**src/rtl/pc_sequencer.sv**
```systemverilog
// Multi-cycle fetch/decode/execute/memory/update sequencer issuing one PC load per retired instruction.
// Minimum latency 4 cycles (F,D,E,U); stalls in FETCH/EXEC/MEM until ack/done, fetch stall bounded by FETCH_TIMEOUT.
module pc_sequencer #(
    parameter int unsigned FETCH_TIMEOUT = 1023,
    parameter int unsigned TIMEOUT_W     = 10
) (
    input  logic        i_clk,
    input  logic        i_rst_n,
    input  logic [31:0] i_PC,
    output logic        o_fetch_req,
    output logic [31:0] o_fetch_addr,
    input  logic        i_fetch_ack,
    input  logic [31:0] i_fetch_data,
    output logic [31:0] o_instr,
    output logic        o_instr_valid,
    input  logic        i_exec_done,
    input  logic        i_mem_op,
    input  logic        i_branch_taken,
    input  logic [31:0] i_branch_target,
    output logic        o_mem_start,
    input  logic        i_mem_done,
    input  logic        i_trap,
    input  logic [31:0] i_trap_vector,
    output logic        o_load_PC,
    output logic        o_jump_DV,
    output logic [31:0] o_jump_address,
    output logic        o_fault,
    output logic [2:0]  o_state
);

    typedef enum logic [2:0] {
        S_RESET  = 3'd0,
        S_FETCH  = 3'd1,
        S_DECODE = 3'd2,
        S_EXEC   = 3'd3,
        S_MEM    = 3'd4,
        S_UPDATE = 3'd5,
        S_HALT   = 3'd6
    } state_t;

    localparam logic [TIMEOUT_W-1:0] LP_LIMIT = TIMEOUT_W'(FETCH_TIMEOUT);
    localparam bit                   LP_TO_EN = (FETCH_TIMEOUT != 0);

    state_t               r_state;
    logic [TIMEOUT_W-1:0] r_cnt;
    logic [31:0]          r_instr;
    logic                 r_instr_valid;
    logic                 r_fetch_req;
    logic                 r_mem_start;
    logic                 r_load_pc;
    logic                 r_jump_dv;
    logic [31:0]          r_jump_addr;
    logic                 r_taken;
    logic [31:0]          r_target;
    logic                 r_fault;

    logic [31:0] w_trap_tgt;
    logic [31:0] w_exec_tgt;

    // Redirect targets are always word aligned.
    assign w_trap_tgt = {i_trap_vector[31:2], 2'b00};
    assign w_exec_tgt = {i_branch_target[31:2], 2'b00};

    always_ff @(posedge i_clk) begin
        if (!i_rst_n) begin
            r_state       <= S_RESET;
            r_cnt         <= '0;
            r_instr       <= '0;
            r_instr_valid <= 1'b0;
            r_fetch_req   <= 1'b0;
            r_mem_start   <= 1'b0;
            r_load_pc     <= 1'b0;
            r_jump_dv     <= 1'b0;
            r_jump_addr   <= '0;
            r_taken       <= 1'b0;
            r_target      <= '0;
            r_fault       <= 1'b0;
        end else begin
            r_instr_valid <= 1'b0;
            r_mem_start   <= 1'b0;
            r_load_pc     <= 1'b0;
            r_jump_dv     <= 1'b0;
            r_jump_addr   <= '0;
            case (r_state)
                S_RESET: begin
                    r_state     <= S_FETCH;
                    r_fetch_req <= 1'b1;
                end
                S_FETCH: begin
                    // An ack on the limit cycle takes priority over the timeout.
                    if (i_fetch_ack) begin
                        r_instr       <= i_fetch_data;
                        r_cnt         <= '0;
                        r_fetch_req   <= 1'b0;
                        r_instr_valid <= 1'b1;
                        r_state       <= S_DECODE;
                    end else if (LP_TO_EN && (r_cnt == LP_LIMIT)) begin
                        r_fetch_req <= 1'b0;
                        r_fault     <= 1'b1;
                        r_state     <= S_HALT;
                    end else begin
                        r_cnt <= r_cnt + 1'b1;
                    end
                end
                S_DECODE: begin
                    r_state <= S_EXEC;
                end
                S_EXEC: begin
                    if (i_trap) begin
                        r_taken     <= 1'b1;
                        r_target    <= w_trap_tgt;
                        r_load_pc   <= 1'b1;
                        r_jump_dv   <= 1'b1;
                        r_jump_addr <= w_trap_tgt;
                        r_state     <= S_UPDATE;
                    end else if (i_exec_done) begin
                        r_taken  <= i_branch_taken;
                        r_target <= w_exec_tgt;
                        if (i_mem_op) begin
                            r_mem_start <= 1'b1;
                            r_state     <= S_MEM;
                        end else begin
                            r_load_pc   <= 1'b1;
                            r_jump_dv   <= i_branch_taken;
                            r_jump_addr <= w_exec_tgt;
                            r_state     <= S_UPDATE;
                        end
                    end
                end
                S_MEM: begin
                    if (i_trap) begin
                        r_taken     <= 1'b1;
                        r_target    <= w_trap_tgt;
                        r_load_pc   <= 1'b1;
                        r_jump_dv   <= 1'b1;
                        r_jump_addr <= w_trap_tgt;
                        r_state     <= S_UPDATE;
                    end else if (i_mem_done) begin
                        r_load_pc   <= 1'b1;
                        r_jump_dv   <= r_taken;
                        r_jump_addr <= r_target;
                        r_state     <= S_UPDATE;
                    end
                end
                S_UPDATE: begin
                    r_fetch_req <= 1'b1;
                    r_state     <= S_FETCH;
                end
                S_HALT: begin
                    r_state <= S_HALT;
                end
                default: begin
                    r_fetch_req <= 1'b0;
                    r_state     <= S_RESET;
                end
            endcase
        end
    end

    // The PC register loads on the UPDATE edge, so the fetch address must track i_PC live.
    assign o_fetch_addr   = r_fetch_req ? i_PC : 32'd0;
    assign o_fetch_req    = r_fetch_req;
    assign o_instr        = r_instr;
    assign o_instr_valid  = r_instr_valid;
    assign o_mem_start    = r_mem_start;
    assign o_load_PC      = r_load_pc;
    assign o_jump_DV      = r_jump_dv;
    assign o_jump_address = r_jump_addr;
    assign o_fault        = r_fault;
    assign o_state        = r_state;

endmodule

```
**config.mk**
```make
export PLATFORM = asap7
export DESIGN_NAME = pc_sequencer
export DESIGN_NICKNAME = d
export VERILOG_FILES = /design/src/rtl/pc_sequencer.sv
export SDC_FILE = /design/constraint.sdc
export NUM_CORES = 1
export LEC_CHECK = 0
export ABC_AREA = 1
export BUFFER_PORTS_ARGS = -buffer_cell BUFx2_ASAP7_75t_R
export CORE_MARGIN = 1
export CORE_UTILIZATION = 56
export CORNER = WC
export CTS_BUF_LIST = BUFx8_ASAP7_75t_R
export DETAILED_ROUTE_END_ITERATION = 8
export PLACE_DENSITY = 0.88
export SYNTH_ARGS = -nofsm -noshare
export SYNTH_HDL_FRONTEND = slang
export SYNTH_SLANG_ARGS = --single-unit
```
**constraint.sdc**
```tcl
# times in ps, capacitances in fF
create_clock -name i_clk -period 720 [get_ports i_clk]
set_input_delay 72 -clock i_clk [delete_from_list [all_inputs] [get_ports i_clk]]
set_output_delay 72 -clock i_clk [all_outputs]
set_load 5 [all_outputs]
```
==> key figures, run 1 <==
Critical path
  – Top Family by Delay on Critical Path: buffers and inverters
  – Max stage delay on crit path: 138 ps
  – CP arrival: 595 ps
  – Kind of critical path: register to register
  – Critical path capture point type: register
  – Max FO, Critical Path: 17
  – CP startpoint kind: register
  – Worst path buffer plus inverter count: 2
  – CP max-delay cell: DFFHQNx1
  – Cell breakdown of the critical path: AND3x4 > INVx2 > AO21x2 > BUFx5 > AOI21x1
  – Worst endpoint required time: a little under 800 ps

Clock tree
  – CTS resizes: 0
  – # Post-CTS Setup Buffers: 0
  – CTS clk-pin slew, worst paths: 30 ps
  – Clock Sinks: 112
  – CTS tree: done
  – Hold-fix buffer count after cts: 0
  – TritonCTS Buffers: 9
  – Root Driver: BUFx8
  – Clock Path Buffers: 2
  – H-tree levels: 3
  – Worst-Skew Late Latency: 80 ps

Power and ir drop
  – Sw Ratio: 0.3979
  – Logic pwr share: 0.439
  – NetSw: 199.3 uW
  – Seq pwr share: 0.385
  – Worst vdd ir: 1.527 mV
  – Int Pwr: around 300 uW
  – Cell leakage power: between 1 and 1.5 uW
  – Pwr dens: 4644 nW/um^2
  – Clock power share: 0.176

Finish
  – Share of cells above drive strength 1: 0.3724
  – P&R area growth vs syn: 21.21%
  – Layout Nets: 1095
  – # diodes: 0
  – Final Non-Filler Cells: 1056

Drt
  – Vias: 6863
  – Routed Antenna Nets: 0
  – Drt pass-1 iters: 3
  – Residual DRC: 0
  – DRT iter0 DRCs: roughly 120
  – Via density: ~6.5
  – WL per Instance: 1.815 um
  – WL final: 1917 um

Floorplanning
  – Die width: 14.60 um
  – Initial Utilization: 0.5718
  – Die Y-Extent: 14.60 um
  – Core ar.: about 160 um^2
  – Die ar.: roughly 210 um^2
  – Row cnt: 46
  – Ports: 241

STA
  – Skew final: 4.932 ps
  – RSZ-0062 raised after global routing: no
  – Setup-failing EPs final: 0
  – Min Tclk post-route: ~540 ps
  – Worst Tran Pin Value: 265.5 ps
  – Slew Viols, Final: 0
  – Peak Freq: 1.858 GHz
  – Final worst-path cycle share: 0.7473
  – WHS: 20.54 ps
  – Rel. slew slack: 0.1702
  – Setup TNS: 0 ps
  – Final hold violations: 0

Global route
  – Grt ovf: 0
  – First-pass GRT wire length: 3055 um
  – Total Routing Usage GR: 0.1108
  – Pin count of the biggest net entering global routing: 47
  – Vias in the first global route: about 6500

Synth
  – Sequential element share of the synthesized area: 0.3671
  – Synth warnings: 1
  – Mapped cell area: roughly 90 um^2
  – Post-Synthesis Cells: between 700 and 800
  – Dominant cell type by area after synthesis: DFFHQNx1
  – Synth cell types: 28
  – Mapped Avg Cell Area: between 0.1 and 0.15 um^2
  – Largest cells by area after synthesis: DFFHQNx1 (37%), AOI21x1 (12%), NAND2x1 (9.1%)
  – Top-area cell type share of the netlist area: 0.3671
  – #FFs+latches synth: 112

Job
  – MaxCap Viol Count: 0

Hold path
  – Hold Crit Class: primary input to register

Place
  – HPWL after detailed placement: 1464 um
  – Placed Cells: between 1000 and 1500
  – RePlAce Congestion: 0.5676
  – Port Buffers: 234

Status
  – Status: completed
per-layer routing:
metal | wire length, um | up-vias | GRT usage
M1 | - | 2780 | -
M2 | 685 | 3459 | 0.2401
M3 | 870 | 478 | 0.2161
M4 | 225 | 146 | 0.03459
M5 | 137 | 0 | 0.05125
M6 | 0 | 0 | 0
M7 | 0 | - | 0
placed cells by master, fill, tap and decap left out, drive strengths merged:
master	count
INV	161
DFFHQN	112
TIELO	2
NOR2	24
AND2	43
OR3	11
OA21	35
AOI22	10
OAI21	41
NAND3	3
AO22	32
OR2	2
AND5	1
AND3	28
NAND2	97
BUF	254
AO21	19
OA22	1
AOI21	88
kinds of logic after synthesis:
| group | Yosys count | share of synthesized area |
|---|---|---|
| AOI/OAI and AO/OA | 226 | 0.2932 |
| other | 1 | 0.0004916 |
| and+or+nand+nor | 209 | 0.2168 |
| buffers and inverters | 201 | 0.1224 |
| DFF | 112 | 0.3671 |
through the flow:
stage               instance area [um^2]  setup WS (ps)  power (uW)    util
global placement                   105.7          193.5       416.8  0.6791
detailed placement                 105.7          188.4       418.9  0.6791
global route                       107.8          165.2       517.2  0.6930
CTS                                107.8          184.9       502.3  0.6930
finish                             107.8          181.9       500.8  0.6930
floorplan                          89.01          308.1       376.7       -
final cells by class:
cell class / instances / area [um^2]
multi-input combinational: 435 / 45.39
fill: 828 / 47.76
tap: 92 / 2.683
sequential: 112 / 32.66
clock buffer: 10 / 1.750
timing repair buffer: 244 / 17.92
inverter: 155 / 6.926
tie: 2 / 0.08748
clock inverter: 6 / 0.4228
power groups by stage:
stage          logic [uW]  clock network, uW  registers [uW]
2_1_floorplan         181                  0             196
5_1_grt               231               93.0             194
3_3_place_gp          218                  0             198
6_report              220               88.3             193
4_1_cts               221               88.7             193
3_5_place_dp          220                  0             199
state kept, by name, summed over array words and instances, names as in the netlist:
register	cells
o_instr_valid	1
o_fetch_req	1
o_jump_address	30
o_state	3
r_target	30
r_cnt	10
r_taken	1
o_fault	1
o_mem_start	1
o_jump_DV	1
o_instr	32
o_load_PC	1
final timing paths:
| path | from | endpoint | slack (ps) | depth (start not counted) |
|---|---|---|---|---|
| min | i_fetch_data[12] | o_instr[12] | 21 | 2 |
| min reg2reg | r_cnt[5] | r_cnt[5] | 87 | 1 |
| max reg2reg | o_state[1] | o_jump_address[8] | 182 | 5 |
| max | o_state[1] | o_jump_address[8] | 182 | 5 |
synthesized netlist by cell type:
| master | instances |
|---|---|
| AO21x1 | 19 |
| INVx5 | 1 |
| AND5x1 | 1 |
| INVx1 | 149 |
| AOI22x1 | 10 |
| INVx3 | 1 |
| OR3x1 | 11 |
| NAND2x2 | 4 |
| AOI21x1 | 88 |
| OA21x2 | 35 |
| OR2x2 | 2 |
| AND3x1 | 27 |
| AND3x4 | 1 |
| NAND3x1 | 3 |
| NAND2x1 | 93 |
| BUFx6f | 4 |
| BUFx2 | 30 |
| OA22x2 | 1 |
| AND2x2 | 43 |
| TIELOx1 | 1 |
| BUFx4f | 5 |
| INVx2 | 4 |
| NOR2x2 | 7 |
| DFFHQNx1 | 112 |
| AO22x1 | 32 |
| OAI21x1 | 41 |
| NOR2x1 | 17 |
| BUFx3 | 7 |
Power figures use the tool's default switching activity.
==> inputs of run 2 (changes only) <==
- CORE_UTILIZATION: 56 -> 53
- PLACE_DENSITY: 0.88 -> 0.84
- clock period: 720 -> 520 ps (I/O delays scaled with it)
==> run 2 against run 1 <==
Net effect: core utilization down 1.0 points; wire length up 4.2%; combinational power up 43%; clock power up 47%; register-to-register slack worse by 120 ps; total power up 42%; fmax up 18%.
==> key figures, run 2 (same netlist as run 1, synthesis figures left out) <==
Drt
  – Drt pass-1 iters: 3 (unchanged)
  – Via density: 6.313 (-2.9%)
  – WL final: 1997 um (+4.2%)
  – WL per Instance: 1.819 um (+0.19%)
  – Vias: 6932 (+1.0%)
  – Routed Antenna Nets: 0 (unchanged)
  – Residual DRC: 0 (unchanged)
  – DRT iter0 DRCs: 94 (-23%)

STA
  – Peak Freq: 2.196 GHz (+18%)
  – Final hold violations: 0 (unchanged)
  – RSZ-0062 raised after global routing: no
  – Setup TNS: 0 ps (unchanged)
  – Worst Tran Pin Value: 198.1 ps (-67.44 ps)
  – Final worst-path cycle share: 0.8756 (+0.1283)
  – Slew Viols, Final: 0 (unchanged)
  – Rel. slew slack: 0.3810 (+0.2108)
  – Setup-failing EPs final: 0 (unchanged)
  – Fin worst setup slack: 64.70 ps (-117.2 ps)
  – Skew final: 5.292 ps (+0.3598 ps)
  – Min Tclk post-route: 455.3 ps (-82.77 ps)

Floorplanning
  – Row cnt: 47 (+2.2%)
  – Ports: 241 (unchanged)
  – Core ar.: 163.8 um^2 (+5.3%)
  – Die width: 14.96 um (+2.4%)
  – Die ar.: 223.7 um^2 (+4.9%)
  – Initial Utilization: 0.5432 (-0.02855)
  – Die Y-Extent: 14.96 um (+2.4%)

Finish
  – Share of cells above drive strength 1: 0.3984 (+0.02600)
  – Most frequent cells in the layout: BUFx2 (272), INVx1 (149), DFFHQNx1 (112)
  – Filler cells: 874 (+5.6%)
  – # diodes: 0 (unchanged)
  – Commonest non-fill, non-tap cell in the layout: BUFx2
  – Layout Nets: 1135 (+3.7%)
  – Number of flip-flops in the largest register: 32 (unchanged)
  – P&R area growth vs syn: 25.68%

Power and ir drop
  – NetSw: 285.1 uW (+43%)
  – Total power: 710.7 uW (+42%)
  – Cell leakage power: 1.356 uW (+4.8%)
  – Sw Ratio: 0.4011 (+0.003230)
  – Int Pwr: 424.2 uW (+41%)
  – Logic pwr share: 0.443 (+0.004)
  – Seq pwr share: 0.373 (-0.012)
  – Pwr dens: 6356 nW/um^2 (+37%)
  – Clock power share: 0.183 (+0.007)
  – Worst vdd ir: 2.185 mV (+43%)

Critical path
  – Cell breakdown of the critical path: INVx3 > AND3x4 > NOR2x2 > NOR2x2 > BUFx5 > OAI21x1 > AOI21x1
  – CP arrival: 514 ps (-81 ps)
  – Kind of critical path: register to register
  – CP max-delay cell: DFFHQNx1
  – Critical path capture point type: register
  – Cell mode on critical path: NOR2x2
  – CP startpoint kind: register
  – Worst endpoint required time: 579 ps (-199 ps)
  – Max FO, Critical Path: 15 (-2)
  – Max stage delay on crit path: 115 ps (-22 ps)

Global route
  – Total Routing Usage GR: 0.1095 (-0.001285)
  – Vias in the first global route: 6683 (+2.5%)
  – Pin count of the biggest net entering global routing: 38 (-19%)
  – Grt ovf: 0 (unchanged)
  – First-pass GRT wire length: 3192 um (+4.5%)

Hold path
  – Hold Crit Class: primary input to register

Place
  – HPWL after detailed placement: 1509 um (+3.0%)
  – Post-Place Setup Slack: 69.28 ps (-119.1 ps)
  – Port Buffers: 234 (unchanged)
  – RePlAce Congestion: 0.5545 (-2.3%)

Job
  – MaxCap Viol Count: 0 (unchanged)

Clock tree
  – # Post-CTS Setup Buffers: 0 (unchanged)
  – Root Driver: BUFx8
  – CTS clk-pin slew, worst paths: 32 ps (about the same)
  – Clock Path Buffers: 2 (unchanged)
  – TritonCTS Buffers: 9 (unchanged)
  – Worst-Skew Late Latency: 81 ps (about the same)
  – Clock Sinks: 112 (unchanged)
  – H-tree levels: 3 (unchanged)
  – CTS tree: done

Status
  – Status: completed
## run 2: cell types whose count changed in the layout (fill, tap and decap cells not counted), moves of 2 or more
| cell | change |
|---|---|
| BUFx3 | +4 |
| BUFx6f | +4 |
| BUFx2 | +31 |
| INVx5 | +2 |
## run 2: metal layers
layer | wire (um) | GRT usage
M4 | 205 | 0.03932
M3 | 929 | 0.2132
M7 | 0 | 0
M2 | 747 | 0.2414
M6 | 0 | 0
M5 | 114 | 0.04217
## run 2: power groups by stage
stage                     Clock [uW]  Combinational (uW)  Sequential, uW
after detailed placement           0                 311             274
final                            130                 315             265
after global routing             138                 330             266
after global placement             0                 309             273
after floorplan                    0                 250             271
after CTS                        132                 315             265
## run 2: per-stage QoR
step | std cells | instance area, um^2 | utilization | hold slack (ps)
floorplan | 750 | 89.01 | - | 62.23
global placement | 1051 | 106.8 | 0.6519 | 86.35
detailed placement | 1051 | 106.8 | 0.6519 | 86.80
CTS | 1092 | 111.4 | 0.6801 | 0.06474
global route | 1098 | 111.8 | 0.6827 | 0.03431
finish | 1098 | 111.8 | 0.6827 | 3.161
## run 2: critical path, delay by kind of cell (launching register included)
family / cells / cell delay (ps)
flip-flops: 1 / 115
AND/OR/NAND/NOR: 3 / 155
AO/OA/AOI/OAI: 2 / 50
buffers and inverters: 2 / 108
## run 2: final cells by class
class | instances | area [um^2] | area share
Clock buffer | 10 | 1.750 | 0.01565
Clock inverter | 6 | 1.035 | 0.009258
Inverter | 155 | 6.926 | 0.06194
Multi-Input combinational cell | 435 | 45.39 | 0.4059
Sequential cell | 112 | 32.66 | 0.2921
Tap cell | 94 | 2.741 | 0.02451
Tie cell | 2 | 0.08748 | 0.0007824
Timing Repair Buffer | 284 | 21.23 | 0.1899
## run 2: repair_timing
action | in CTS | in global routing
hold endpoints to repair | 25 | 6
hold buffers | 25 | 6
resized for setup | 0 | 0
## run 2: final timing paths
check	endpoint	cells past startpoint	slack [ps]	startpoint
setup / recovery	r_target[7]	7	65	o_state[2]
hold / removal	o_jump_address[15]	3	3	i_trap_vector[15]
setup reg to reg	r_target[7]	7	65	o_state[2]
hold reg to reg	r_cnt[5]	1	86	r_cnt[5]
==> inputs of run 3 (changes only) <==
- ABC_AREA: 1 -> not set
- CORE_UTILIZATION: 53 -> 50
- PLACE_DENSITY: 0.84 -> 0.79
==> run 3 against run 2 <==
Net effect: flip-flop and latch count is the same; design area shrank 2.8%; largest cell class unchanged; synthesized area grew 3.3%; sequential power shrank 5%; largest power group is now registers.
==> key figures, run 3 <==
STA
  – Min Tclk post-route: 445.2 ps (-10.15 ps)
  – Rel. slew slack: 0.1331 (-0.2478)
  – Slew Viols, Final: 0 (unchanged)
  – Worst Tran Pin Value: 277.4 ps (+79.31 ps)
  – Setup-failing EPs final: 0 (unchanged)
  – Peak Freq: 2.246 GHz (+2.3%)
  – Skew final: 5.957 ps (+0.6649 ps)
  – Final worst-path cycle share: 0.8561 (-0.01951)
  – Final hold violations: 0 (unchanged)
  – WHS: 10.20 ps (+7.041 ps)
  – Setup TNS: 0 ps (unchanged)
  – RSZ-0062 raised after global routing: no

Clock tree
  – CTS clk-pin slew, worst paths: 27 ps (-5 ps)
  – CTS resizes: 0 (unchanged)
  – Hold-fix buffer count after cts: 0 (-100%)
  – Clock Path Buffers: 2 (unchanged)
  – H-tree levels: 3 (unchanged)
  – Worst-Skew Late Latency: 80 ps (about the same)
  – # Post-CTS Setup Buffers: 0 (unchanged)
  – Clock Sinks: 112 (unchanged)
  – Root Driver: BUFx8
  – CTS tree: done
  – TritonCTS Buffers: 9 (unchanged)

Power and ir drop
  – Total power: 606.0 uW (-15%)
  – Pwr dens: 5574 nW/um^2 (-12%)
  – Cell leakage power: 1.435 uW (+5.8%)
  – Worst vdd ir: 1.627 mV (-26%)

Global route
  – Total Routing Usage GR: 0.1028 (-0.006692)
  – First-pass GRT wire length: 3271 um (+2.5%)
  – Grt ovf: 0 (unchanged)
  – Vias in the first global route: 6779 (+1.4%)
  – Pin count of the biggest net entering global routing: 51 (+34%)

Drt
  – Routed Antenna Nets: 0 (unchanged)
  – WL final: 2112 um (+5.8%)
  – Residual DRC: 0 (unchanged)
  – WL per Instance: 2.101 um (+16%)
  – Vias: 7148 (+3.1%)
  – Drt pass-1 iters: 4 (+1)
  – Via density: 7.112 (+13%)
  – DRT iter0 DRCs: 185 (+97%)

Critical path
  – Worst reg2reg startpoint: o_state[2]
  – Top Family by Delay on Critical Path: buffers and inverters
  – Max stage delay on crit path: 129 ps (+14 ps)
  – Cell breakdown of the critical path: INVx1 > AND2x2 > BUFx2
  – CP startpoint kind: register
  – CP max-delay cell: INVx1
  – CP arrival: 393 ps (-121 ps)
  – Worst path buffer plus inverter count: 2 (unchanged)
  – Worst endpoint required time: 468 ps (-111 ps)
  – Kind of critical path: register to primary output
  – CP startpoint: o_fetch_req
  – Max FO, Critical Path: 34 (+19)
  – Critical path capture point type: primary output

Place
  – Port Buffers: 234 (unchanged)
  – HPWL after detailed placement: 1519 um (+0.67%)
  – Placed standard-cell area: 106.3 um^2 (-0.48%)
  – RePlAce Congestion: 0.5774 (+4.1%)

Floorplanning
  – Initial Utilization: 0.5144 (-0.02885)
  – Die Y-Extent: 15.55 um (+4.0%)
  – Die width: 15.55 um (+4.0%)
  – Ports: 241 (unchanged)
  – Row cnt: 49 (+4.3%)
  – Die ar.: 241.9 um^2 (+8.2%)
  – Core ar.: 178.6 um^2 (+9.1%)

Hold path
  – Hold Crit Class: primary input to register
  – Hold Startpoint: i_mem_op

Finish
  – Layout Nets: 1039 (-8.5%)
  – # diodes: 0 (unchanged)
  – Filler cells: 956 (+9.4%)
  – P&R area growth vs syn: 18.35%
  – Register Area: 32.67 um^2 (about the same)
  – Final instance area: 108.7 um^2 (-2.8%)
  – Commonest non-fill, non-tap cell in the layout: BUFx2
  – Share of cells above drive strength 1: 0.5645 (+0.1661)
  – Area of the multi-input gates: 46.57 um^2 (+2.6%)
  – Number of flip-flops in the largest register: 32 (unchanged)
  – Most frequent cells in the layout: BUFx2 (247), DFFHQNx1 (111), INVx1 (108)

Synth
  – Sequential element share of the synthesized area: 0.3555 (-0.01159)
  – Most common cell in the netlist: DFFHQNx1
  – Top-area cell type share of the netlist area: 0.3555 (-0.01159)
  – Largest cells by area after synthesis: DFFHQNx1 (36%), AND2x2 (9.6%), OA211x2 (8.6%)
  – Synth cell types: 33 (+18%)
  – Mapped cell area: 91.87 um^2 (+3.3%)
  – Post-Synthesis Cells: 736 (-1.7%)
  – Mapped Avg Cell Area: 0.1248 um^2 (+5.1%)
  – Top cells by count, synth: DFFHQNx1 (112), INVx1 (110), AND2x2 (101)
  – Main flop type after synthesis: DFFHQNx1
  – Async SR Flop Fraction: 0 (unchanged)
  – #FFs+latches synth: 112 (unchanged)
  – Synth warnings: 1 (unchanged)
  – Dominant cell type by area after synthesis: DFFHQNx1

Status
  – Status: completed

Job
  – MaxCap Viol Count: 0 (unchanged)
==> run 3: changes by cell type in the layout (fill, tap and decap cells not counted), moves of 22 or more <==
cell,change
AO222x2,+22
AOI21x1,-50
AOI221x1,+31
INVx1,-41
BUFx2,-25
OA211x2,+68
AO22x1,-32
NAND2x1,-57
OAI21x1,-37
AND2x2,+58
==> run 3: path summary, 6_finish.rpt <==
kind / end / slack [ps] / cells after the start
max: o_fetch_addr[25] / 75 / 3
min: o_mem_start / 10 / 2
max reg2reg: r_target[25] / 76 / 5
min reg2reg: o_fault / 81 / 1
==> run 3: routing by layer <==
layer  share of wire  global-route usage  vias up  wire, um
M7                 0                   0        -         0
M6                 0                   0        0         0
M5             0.069             0.04820        0       146
M4              0.13             0.03928      164       275
M3              0.46              0.1956      553       961
M2              0.34              0.2221     3605       728
M1                 -                   -     2826         -
==> run 3: cells by family (layout without fill, tap and decap cells) <==
logic type                count (synthesis)  in the layout  share of synthesized area
buffers and inverters                   214            384                     0.1373
AOI/OAI and AO/OA                       210            210                     0.3088
and+or+nand+nor                         198            198                     0.1962
DFF                                     112            112                     0.3555
other                                     1              2                  0.0004761
xor gates and xnor gates                  1              1                   0.001746
==> run 3: per-stage QoR <==
stage	setup slack (ps)	instances	util
floorplan	117.8	737	-
global placement	81.49	990	0.5949
detailed placement	76.19	990	0.5949
CTS	67.74	1005	0.6087
global route	48.77	1005	0.6087
finish	74.84	1005	0.6087
==> run 3: report_power, final <==
part | switching, uW | internal, uW
Sequential | 12.5 | 239
Clock | 67.3 | 59.2
Combinational | 129 | 97.5
Total | 209 | 396
==> run 3: layout make-up <==
type,count,share of cell area
timing repair buffer,257,0.1758
sequential,112,0.3005
clock buffer,11,0.01770
multi-input combinational,409,0.4283
tie,2,0.0008046
inverter,112,0.04559
tap,98,0.02628
clock inverter,4,0.004962
==> run 3: worst register-to-register path, delay by kind of cell, from the launching register on <==
family                 cells  stage delay (ps)
AOI/OAI and AO/OA          2              115
and+or+nand+nor            1               84
DFF                        1               98
buffers and inverters      2              136
